--- config.mk ---
export PLATFORM = asap7
export DESIGN_NAME = cntdn_timer
export DESIGN_NICKNAME = d
export VERILOG_FILES = /design/src/rtl/cntdn_timer.sv
export SDC_FILE = /design/constraint.sdc
export NUM_CORES = 1
export LEC_CHECK = 0
export BUFFER_PORTS_ARGS = -buffer_cell BUFx4_ASAP7_75t_R
export CAP_MARGIN = 20
export CORE_AREA = 2 2 6.1 6.3
export CORNER = BC
export DETAILED_ROUTE_END_ITERATION = 10
export DIE_AREA = 0 0 8.1 8.3
export PLACE_DENSITY = 0.72
export SYNTH_ARGS = -nofsm -noshare
export SYNTH_HDL_FRONTEND = slang
export SYNTH_SLANG_ARGS = --single-unit
--- constraint.sdc ---
# times in ps, capacitances in fF
create_clock -name clk -period 237 [get_ports clk]
set_input_delay 35.55 -clock clk [delete_from_list [all_inputs] [get_ports clk]]
set_output_delay 35.55 -clock clk [all_outputs]
set_load 5 [all_outputs]
--- src/rtl/cntdn_timer.sv ---
// cntdn_timer: loadable one-shot down-counter with prescaled decrement, pause and abort.
// Define CNTDN_AUTO_RELOAD_EN to reload from load_val automatically in the DONE cycle.
module cntdn_timer #(
  parameter int WIDTH    = 4,
  parameter int PRESCALE = 1
) (
  input  logic             clk,
  input  logic             rst,
  input  logic [WIDTH-1:0] load_val,
  input  logic             start,
  input  logic             pause,
  input  logic             abort,
  output logic [WIDTH-1:0] count,
  output logic             busy,
  output logic             done,
  output logic             zero
);
  localparam int PW = $clog2(PRESCALE) + 1;
  localparam logic [PW-1:0] PMAX = PW'(PRESCALE - 1);
`ifdef CNTDN_AUTO_RELOAD_EN
  localparam bit AUTO = 1'b1;
`else
  localparam bit AUTO = 1'b0;
`endif
  typedef enum logic [1:0] {IDLE, RUN, DONE} state_t;
  state_t          state;
  logic [PW-1:0]   pre;
  logic            accept, reload;
  assign accept = start & ~abort;
  assign reload = AUTO & (state == DONE) & ~abort;
  assign busy   = state == RUN;
  assign done   = state == DONE;
  assign zero   = count == '0;
  always_ff @(posedge clk) begin
    if (rst) begin
      state <= IDLE;
      count <= '0;
      pre   <= '0;
    end else if (state == RUN) begin
      if (abort) begin
        state <= IDLE;
        count <= '0;
      end else if (!pause) begin
        if (pre == PMAX) begin
          pre   <= '0;
          count <= count - WIDTH'(1);
          if (count == WIDTH'(1)) state <= DONE;
        end else begin
          pre <= pre + PW'(1);
        end
      end
    end else if (accept || reload) begin
      // a zero load is a zero-length run when requested, but ends an auto-reload chain
      count <= load_val;
      pre   <= '0;
      state <= (load_val != '0) ? RUN : accept ? DONE : IDLE;
    end else begin
      state <= IDLE;
    end
  end
endmodule
--- asap7_excerpts/config.mk ---
# Some lines of asap7/config.mk
# A value set with ?= is a default, which the design's own settings replace.
export DONT_USE_CELLS          = *x1p*_ASAP7* *xp*_ASAP7*
export DONT_USE_CELLS          += SDF* ICG*
export IO_PLACER_H             ?= M4
export IO_PLACER_V             ?= M5
export PLACE_DENSITY ?= 0.60
export MIN_ROUTING_LAYER       ?= M2
export MIN_CLK_ROUTING_LAYER   ?= M4
export MAX_ROUTING_LAYER       ?= M7
--- asap7_excerpts/tech.lef ---
# Some lines of asap7/lef/asap7_tech_1x_201209.lef
LAYER M1
  TYPE ROUTING ;
  DIRECTION VERTICAL ;
  PITCH 0.036 ;
  WIDTH 0.018 ;
END M1
LAYER M2
  TYPE ROUTING ;
  DIRECTION HORIZONTAL ;
  WIDTH 0.018 ;
  PITCH 0.045 0.036 ;
END M2
LAYER M3
  TYPE ROUTING ;
  DIRECTION VERTICAL ;
  PITCH 0.036 ;
  WIDTH 0.018 ;
END M3
LAYER M4
  TYPE ROUTING ;
  DIRECTION HORIZONTAL ;
  PITCH 0.048 ;
  WIDTH 0.024 ;
END M4
LAYER M5
  TYPE ROUTING ;
  DIRECTION VERTICAL ;
  PITCH 0.048 ;
  WIDTH 0.024 ;
END M5
LAYER M6
  TYPE ROUTING ;
  DIRECTION HORIZONTAL ;
  PITCH 0.064 ;
  WIDTH 0.032 ;
END M6
LAYER M7
  TYPE ROUTING ;
  DIRECTION VERTICAL ;
  PITCH 0.064 ;
  WIDTH 0.032 ;
  TYPE ROUTING ;
  DIRECTION VERTICAL ;
END M7
# Some lines of asap7/lef/asap7sc7p5t_28_R_1x_220121a.lef
SITE asap7sc7p5t
  CLASS CORE ;
  SIZE 0.054 BY 0.270 ;
END asap7sc7p5t
--- asap7_excerpts/setRC.tcl ---
# Some lines of asap7/setRC.tcl
# Resistance in kohm and capacitance in fF, per um of wire. Final timing uses extracted values instead.
set_layer_rc -layer M2 -resistance 4.62311E-02 -capacitance 1.84542E-01
set_layer_rc -layer M3 -resistance 3.63251E-02 -capacitance 1.53955E-01
set_layer_rc -layer M4 -resistance 2.03083E-02 -capacitance 1.89434E-01
set_layer_rc -layer M5 -resistance 1.93005E-02 -capacitance 1.71593E-01
set_layer_rc -layer M6 -resistance 1.18619E-02 -capacitance 1.76146E-01
set_layer_rc -layer M7 -resistance 1.25311E-02 -capacitance 1.47030E-01
set_wire_rc -signal -resistance 3.23151E-02 -capacitance 1.73323E-01
set_wire_rc -clock -resistance 5.13971E-02 -capacitance 1.44549E-01
--- asap7_excerpts/cells.lib ---
/* Parts of the Liberty data used for synthesis and timing (excerpt, values as in the source).
   Cells: for some kinds of gate, the type with the most total area after synthesis. Some cells of
   the worst setup path after layout are included. Some of that path's arcs have their delay table,
   with only the index points near the path's slews and loads. The other tables are samples, cut to
   their first index points. All files have the units and conditions of the first. Other cells,
   attributes and tables are omitted. */
/* asap7/lib/NLDM/asap7sc7p5t_INVBUF_RVT_FF_nldm_220122.lib.gz */
library (asap7sc7p5t_INVBUF_RVT_FF_nldm_211120) {
  delay_model : table_lookup;
  capacitive_load_unit (1,ff);
  leakage_power_unit : "1pW";
  time_unit : "1ps";
  voltage_unit : "1V";
  nom_temperature : 0;
  nom_voltage : 0.77;
  operating_conditions (PVT_0P77V_0C) {
    process : 1;
    temperature : 0;
    voltage : 0.77;
  }
  lu_table_template (delay_template_7x7_x1) {
    variable_1 : input_net_transition;
    variable_2 : total_output_net_capacitance;
  }
  cell (BUFx4_ASAP7_75t_R) {
    area : 0.10206;
    pin (Y) {
      direction : output;
      function : "A";
      timing () {
        related_pin : "A";
        timing_sense : positive_unate;
        timing_type : combinational;
        cell_rise (delay_template_7x7_x1) {
          index_1 ("5, 10, 20");
          index_2 ("2.88, 5.76");
          values ( \
            "17.9418, 20.6091", \
            "19.4929, 22.2241", \
            "22.6094, 25.2545" \
          );
        }
      }
    }
    pin (A) {
      direction : input;
      capacitance : 0.581966;
      rise_capacitance : 0.581966;
      fall_capacitance : 0.581489;
    }
  }
  cell (INVx1_ASAP7_75t_R) {
    area : 0.04374;
    leakage_power () {
      value : 32.6162;
    }
    pin (Y) {
      direction : output;
      function : "!A";
    }
    pin (A) {
      direction : input;
      capacitance : 0.683716;
      rise_capacitance : 0.683678;
      fall_capacitance : 0.683716;
    }
  }
}
/* asap7/lib/NLDM/asap7sc7p5t_OA_RVT_FF_nldm_211120.lib.gz */
library (asap7sc7p5t_OA_RVT_FF_nldm_211120) {
  power_lut_template (power_template_7x7_x1) {
    variable_1 : input_transition_time;
    variable_2 : total_output_net_capacitance;
  }
  cell (OA211x2_ASAP7_75t_R) {
    area : 0.11664;
    leakage_power () {
      value : 109.87;
    }
    pin (Y) {
      direction : output;
      function : "(A1 * B * C) + (A2 * B * C)";
      internal_power () {
        related_pin : "C";
        when : "(!A1 * A2 * B)";
        rise_power (power_template_7x7_x1) {
          index_1 ("5, 10, 20");
          index_2 ("1.44, 2.88");
          values ( \
            "0.241871, 0.248194", \
            "0.239628, 0.245737", \
            "0.236844, 0.242005" \
          );
        }
      }
    }
    pin (A1) {
      direction : input;
      capacitance : 0.541166;
      rise_capacitance : 0.536639;
      fall_capacitance : 0.541166;
    }
    pin (A2) {
      direction : input;
      capacitance : 0.570419;
      rise_capacitance : 0.570067;
      fall_capacitance : 0.570419;
    }
    pin (B) {
      direction : input;
      capacitance : 0.437017;
      rise_capacitance : 0.437017;
      fall_capacitance : 0.430291;
    }
    pin (C) {
      direction : input;
      capacitance : 0.447261;
      rise_capacitance : 0.447261;
      fall_capacitance : 0.439142;
    }
  }
}
/* asap7/lib/NLDM/asap7sc7p5t_SIMPLE_RVT_FF_nldm_211120.lib.gz */
library (asap7sc7p5t_SIMPLE_RVT_FF_nldm_250407) {
  lu_table_template (delay_template_7x7) {
    variable_1 : input_net_transition;
    variable_2 : total_output_net_capacitance;
  }
  cell (AND2x2_ASAP7_75t_R) {
    area : 0.08748;
    pin (Y) {
      direction : output;
      function : "(A * B)";
      timing () {
        related_pin : "B";
        timing_sense : positive_unate;
        timing_type : combinational;
        cell_rise (delay_template_7x7) {
          index_1 ("10, 20, 40, 80");
          index_2 ("2.88, 5.76");
          values ( \
            "18.5079, 22.8394", \
            "21.1732, 25.5252", \
            "24.7497, 29.1523", \
            "29.3834, 33.8191" \
          );
        }
      }
    }
    pin (A) {
      direction : input;
      capacitance : 0.565527;
      rise_capacitance : 0.565527;
      fall_capacitance : 0.554236;
    }
    pin (B) {
      direction : input;
      capacitance : 0.577011;
      rise_capacitance : 0.576139;
      fall_capacitance : 0.577011;
    }
  }
  cell (AND3x1_ASAP7_75t_R) {
    area : 0.08748;
    cell_leakage_power : 64.4823;
    leakage_power () {
      value : 64.4823;
    }
    pin (Y) {
      direction : output;
      function : "(A * B * C)";
      timing () {
        related_pin : "C";
        timing_sense : positive_unate;
        timing_type : combinational;
        cell_rise (delay_template_7x7) {
          index_1 ("10, 20");
          index_2 ("0.72, 1.44, 2.88");
          values ( \
            "17.804, 20.4043, 24.8589", \
            "19.0026, 21.6116, 26.0782" \
          );
        }
      }
    }
    pin (A) {
      direction : input;
      capacitance : 0.653322;
      rise_capacitance : 0.652422;
      fall_capacitance : 0.653322;
    }
    pin (B) {
      direction : input;
      capacitance : 0.612447;
      rise_capacitance : 0.612447;
      fall_capacitance : 0.601276;
    }
    pin (C) {
      direction : input;
      capacitance : 0.645417;
      rise_capacitance : 0.645417;
      fall_capacitance : 0.633478;
    }
  }
  cell (OR4x1_ASAP7_75t_R) {
    area : 0.10206;
    cell_leakage_power : 68.2901;
    leakage_power () {
      value : 68.2901;
    }
    pin (Y) {
      direction : output;
      function : "(A) + (B) + (C) + (D)";
    }
    pin (A) {
      direction : input;
      capacitance : 0.65693;
      rise_capacitance : 0.65693;
      fall_capacitance : 0.65538;
    }
    pin (B) {
      direction : input;
      capacitance : 0.613645;
      rise_capacitance : 0.602144;
      fall_capacitance : 0.613645;
    }
    pin (C) {
      direction : input;
      capacitance : 0.612334;
      rise_capacitance : 0.599666;
      fall_capacitance : 0.612334;
    }
    pin (D) {
      direction : input;
      capacitance : 0.630443;
      rise_capacitance : 0.61667;
      fall_capacitance : 0.630443;
    }
  }
}
/* asap7/lib/NLDM/asap7sc7p5t_SEQ_RVT_FF_nldm_220123.lib */
library (asap7sc7p5t_SEQ_RVT_FF_nldm_220123) {
  lu_table_template (delay_template_7x7) {
    variable_1 : input_net_transition;
    variable_2 : total_output_net_capacitance;
  }
  power_lut_template (passive_power_template_7x1) {
    variable_1 : input_transition_time;
  }
  cell (DFFHQNx1_ASAP7_75t_R) {
    area : 0.2916;
    leakage_power () {
      value : 150.698;
    }
    pin (QN) {
      direction : output;
      function : "IQN";
      timing () {
        related_pin : "CLK";
        timing_sense : non_unate;
        timing_type : rising_edge;
        cell_rise (delay_template_7x7) {
          index_1 ("5, 10, 20");
          index_2 ("2.88, 5.76");
          values ( \
            "42.5329, 51.6495", \
            "44.0722, 53.2093", \
            "46.6707, 55.7888" \
          );
        }
      }
    }
    pin (CLK) {
      direction : input;
      capacitance : 0.52201;
      rise_capacitance : 0.517449;
      fall_capacitance : 0.52201;
      internal_power () {
        when : "(!D * !QN)";
        fall_power (passive_power_template_7x1) {
          index_1 ("5, 10");
          values ( \
            "0.729938, 0.724046" \
          );
        }
      }
    }
    pin (D) {
      direction : input;
      capacitance : 0.62135;
      rise_capacitance : 0.62135;
      fall_capacitance : 0.619256;
    }
    ff (IQN,IQNN) {
      clocked_on : "CLK";
      next_state : "!D";
    }
  }
}
**The excerpt's cells in the synthesized netlist**

Cells by type:

| cell | number | total area (um2) |
|---|---|---|
| DFFHQNx1 | 6 | 1.750 |
| OA211x2 | 5 | 0.583 |
| INVx1 | 9 | 0.394 |
| AND3x1 | 4 | 0.350 |
| OR4x1 | 3 | 0.306 |
| AND2x2 | 2 | 0.175 |
| other types (17) | 25 | 2.639 |
| total | 54 | 6.196 |

**Slew, load and delay along the final worst setup path**

With extracted wires. A load is pins plus wire; the timer also models wire resistance, so a delay can differ from the table's value at that load.

- Kind: reg-to-output
- Launch clock arrival: 26.6 ps

Arc by arc:

| cell | pins | edge in and out | input wire delay (ps) | input slew (ps) | output load (fF) | arc delay (ps) | output arrival (ps) |
|---|---|---|---|---|---|---|---|
| DFFHQNx1 | CLK to QN | rise to rise | 0.0 | 9.8 | 3.71 | 46.5 | 73.1 |
| AND2x2 | B to Y | rise to rise | 0.3 | 31.3 | 3.93 | 24.5 | 97.9 |
| AND3x1 | C to Y | rise to rise | 0.8 | 16.9 | 0.60 | 18.2 | 116.9 |
| BUFx4 | A to Y | rise to rise | 0.0 | 8.7 | 5.18 | 21.0 | 137.9 |

- Data arrival time: 138.5 ps
- Data required time: 201.4 ps
- Path slack: 63.0 ps

==> flow_metrics.env <==
export IMPL_layout_area_seq_um2=1.75
export IMPL_layout_worst_path_cycle_share_pct=73.4
export IMPL_detail_route_first_pass_iterations=2
export IMPL_global_route_usage_total_pct=2.80
export IMPL_route_final_wire_length_um=152
export IMPL_final_core_utilization_pct=53.1
export IMPL_setup_total_negative_slack_ps=0
export IMPL_finalSetupViolations=0
export IMPL_max_freq_ghz=5.75
export IMPL_combinationalPowerShare_pct=36.4
export IMPL_io_pin_count=16
export IMPL_cp_slowest_stage_delay_ps=47
export IMPL_yosys_warnings=1
export IMPL_fin_worst_skew_ps=1.10
export IMPL_r2r_end="count[0]$_SDFFE_PP0P_"
export IMPL_synth_fp_nets=63
export IMPL_power_total_uw=121
export IMPL_finish_net_count=81
export IMPL_cellPowerDensity_nw_per_um2=14100
export IMPL_synth_distinct_cells=23
export IMPL_clock_tree_from_tritoncts="built"
export IMPL_most_common_layout_cells="BUFx4_ASAP7_75t_R, INVx1_ASAP7_75t_R, DFFHQNx1_ASAP7_75t_R"
export IMPL_clock_root_buffer="BUFx2_ASAP7_75t_R"
export IMPL_hold_ws_ps=20.1
export IMPL_num_rows=15
export IMPL_timing_worst_slew_pin_value_ps=37.3
export IMPL_path_clk_slew_ps=10
export IMPL_synth_seq_cells=6
export IMPL_drc=0
export IMPL_drt_wirelength_per_cell_um=1.52
export IMPL_sequentialPowerShare_pct=37.8
export IMPL_worst_ir_drop_vdd_mv=2.66
export IMPL_die_height_um=8.30
export IMPL_num_vias=540
export IMPL_fp_dieArea_um2=67.2
export IMPL_r2r_cells=4
export IMPL_post_synth_inst_count=54
export IMPL_critical_path_max_fanout=4
export IMPL_globalRouteOverflowTotal=0
export IMPL_timing_critical_path_slowest_stage_cell="DFFHQNx1_ASAP7_75t_R"
export IMPL_cellInternalPower_uw=82.3
export IMPL_post_dp_hpwl_um=129
export IMPL_critical_path_n_buffers_inverters=1
export IMPL_gp_routability_congestion=0.502
export IMPL_ys_flop_type="DFFHQNx1_ASAP7_75t_R"
export IMPL_timing_max_cap_violations=0
export IMPL_cts_setup_buffers=0
export IMPL_critical_path_arrival_ps=138
export IMPL_hold_end="state[1]$_SDFFE_PP0P_"
export IMPL_pin_count_of_the_biggest_net_entering_global_routing=7
export IMPL_drt_vias_per_instance=5.40
export IMPL_synth_cell_area_um2=6.20
export IMPL_critPathRequiredTime_ps=201
export IMPL_r2r_slack_ps=92
export IMPL_core_footprint_um2=16.2
export IMPL_growth_of_design_area_from_synthesis_to_finish_pct=38.6
export IMPL_timing_final_crit_period_ps=174
export IMPL_grt_pass1_vias=513
export IMPL_layout_cells_most_common="BUFx4_ASAP7_75t_R"
export IMPL_p_clk_share_pct=25.8
export IMPL_synth_yosys_seq_area_share_pct=28.2
export IMPL_hold_start="rst"
export IMPL_clk_insertion_delay_late_ps=27
export IMPL_fillers=97
export IMPL_cp_cell_sequence="AND2x2 -> AND3x1 -> BUFx4"
export IMPL_timing_critical_path_from_type="flop"
export IMPL_post_synth_cell_area_avg_um2=0.115
export IMPL_multi_input_area_um2=3.63
export IMPL_power_switching_uw=38.7
export IMPL_outcome="finished clean"
export IMPL_synth_async_reset_ratio_pct=0
export IMPL_final_max_slew_violation_count=0
export IMPL_first_iter_violations=24
export IMPL_power_static_leakage_nw=5.16
export IMPL_h_tree_depth=1
export IMPL_grt_pass1_wl_um=234
export IMPL_hold_viol_final=0
export IMPL_worst_path_dominant_cell_family="flip-flops"
export IMPL_criticalPathCategory="flop to output pin"
export IMPL_num_antenna_cells=0
export IMPL_cts_max_path_buffers=2
export IMPL_grt_setup_unrepaired="false"
export IMPL_floorplan_initialDensity_pct=38.3
export IMPL_power_switching_fraction_pct=32.0
export IMPL_cts_num_sinks=6
export IMPL_cts_hold_repair_buffers=0
export IMPL_die_w_um=8.10
export IMPL_slew_limit_headroom_pct=88.3
export IMPL_cp_end_kind="output pin"
export IMPL_worstHoldPathCells=2
export IMPL_critical_path_cell_count=3
export IMPL_r2r_start="state[0]$_SDFFE_PP0P_"
export IMPL_port_buffers=15
export IMPL_cts_resized_gates=0
export IMPL_layout_drive_gt1_share_pct=47.1
export IMPL_cts_buffers=3
export IMPL_hold_class="input pin to flop"
export IMPL_postRouteAntennaNets=0
-- layout make-up --
type	instances	area share, %
timing repair buffer	15	17.8
clock buffer	3	2.55
inverter	12	6.79
tap	30	10.2
multi-input combinational	34	42.3
sequential	6	20.4
-- power by group through the flow --
stage	Clock (mW)	Sequential [mW]	Combinational, mW
floorplan	0	0.0462	0.0306
global route	0.0324	0.0459	0.0455
CTS	0.0313	0.0457	0.0443
global placement	0	0.0467	0.0440
finish	0.0312	0.0457	0.0440
detailed placement	0	0.0467	0.0441
-- per-stage QoR --
stage	setup slack, ps	cells	cell area [um^2]
2_1_floorplan	86.4	54	6.20
3_5_place_dp	87.0	97	8.37
6_report	63.0	100	8.59
4_1_cts	63.6	100	8.59
5_1_grt	59.1	100	8.59
3_3_place_gp	87.4	97	8.37
-- cell usage after synthesis (2+ instances only) --
cell / instances / share of area (%)
OR4x1_ASAP7_75t_R: 3 / 4.9
INVx1_ASAP7_75t_R: 9 / 6.4
INVx2_ASAP7_75t_R: 2 / 1.9
OR3x1_ASAP7_75t_R: 3 / 4.2
AO21x1_ASAP7_75t_R: 2 / 2.8
OA211x2_ASAP7_75t_R: 5 / 9.4
NAND2x1_ASAP7_75t_R: 2 / 2.8
DFFHQNx1_ASAP7_75t_R: 6 / 28
AND2x2_ASAP7_75t_R: 2 / 2.8
AND3x1_ASAP7_75t_R: 4 / 5.6
AO32x1_ASAP7_75t_R: 2 / 3.8
OA21x2_ASAP7_75t_R: 2 / 3.3
AO22x1_ASAP7_75t_R: 2 / 4.2
-- kinds of logic (layout without fill, tap and decap cells) --
group	count (synthesis)	in the layout	share of synthesized area (%)
flip-flops	6	6	28.2
AO/OA/AOI/OAI	16	16	31.1
buffers and inverters	14	30	13.2
AND/OR/NAND/NOR	17	17	24.9
XOR/XNOR	1	1	2.59
-- state kept, by name, indices dropped and copies added (netlist names) --
| name | count |
|---|---|
| state | 2 |
| count | 4 |
-- how the worst max path moves through the flow --
stage | startpoint | end
floorplan | state[0]$_SDFFE_PP0P_ | count[0]$_SDFFE_PP0P_
global placement | state[0]$_SDFFE_PP0P_ | count[1]$_SDFFE_PP0P_
detailed placement | state[0]$_SDFFE_PP0P_ | count[0]$_SDFFE_PP0P_
CTS | count[1]$_SDFFE_PP0P_ | zero
global route | state[0]$_SDFFE_PP0P_ | busy
finish | count[1]$_SDFFE_PP0P_ | zero
-- metal layers --
layer / up-vias / track usage, % / wire length (um) / part of all wire (%)
M1: 224 / - / - / -
M2: 276 / 5.92 / 65 / 43
M3: 30 / 4.97 / 65 / 43
M4: 10 / 1.62 / 15 / 9.9
M5: 0 / 1.24 / 6 / 3.9
M6: 0 / 0 / 0 / 0
M7: - / 0 / 0 / 0
No activity file was read; power rests on OpenSTA's default activity.
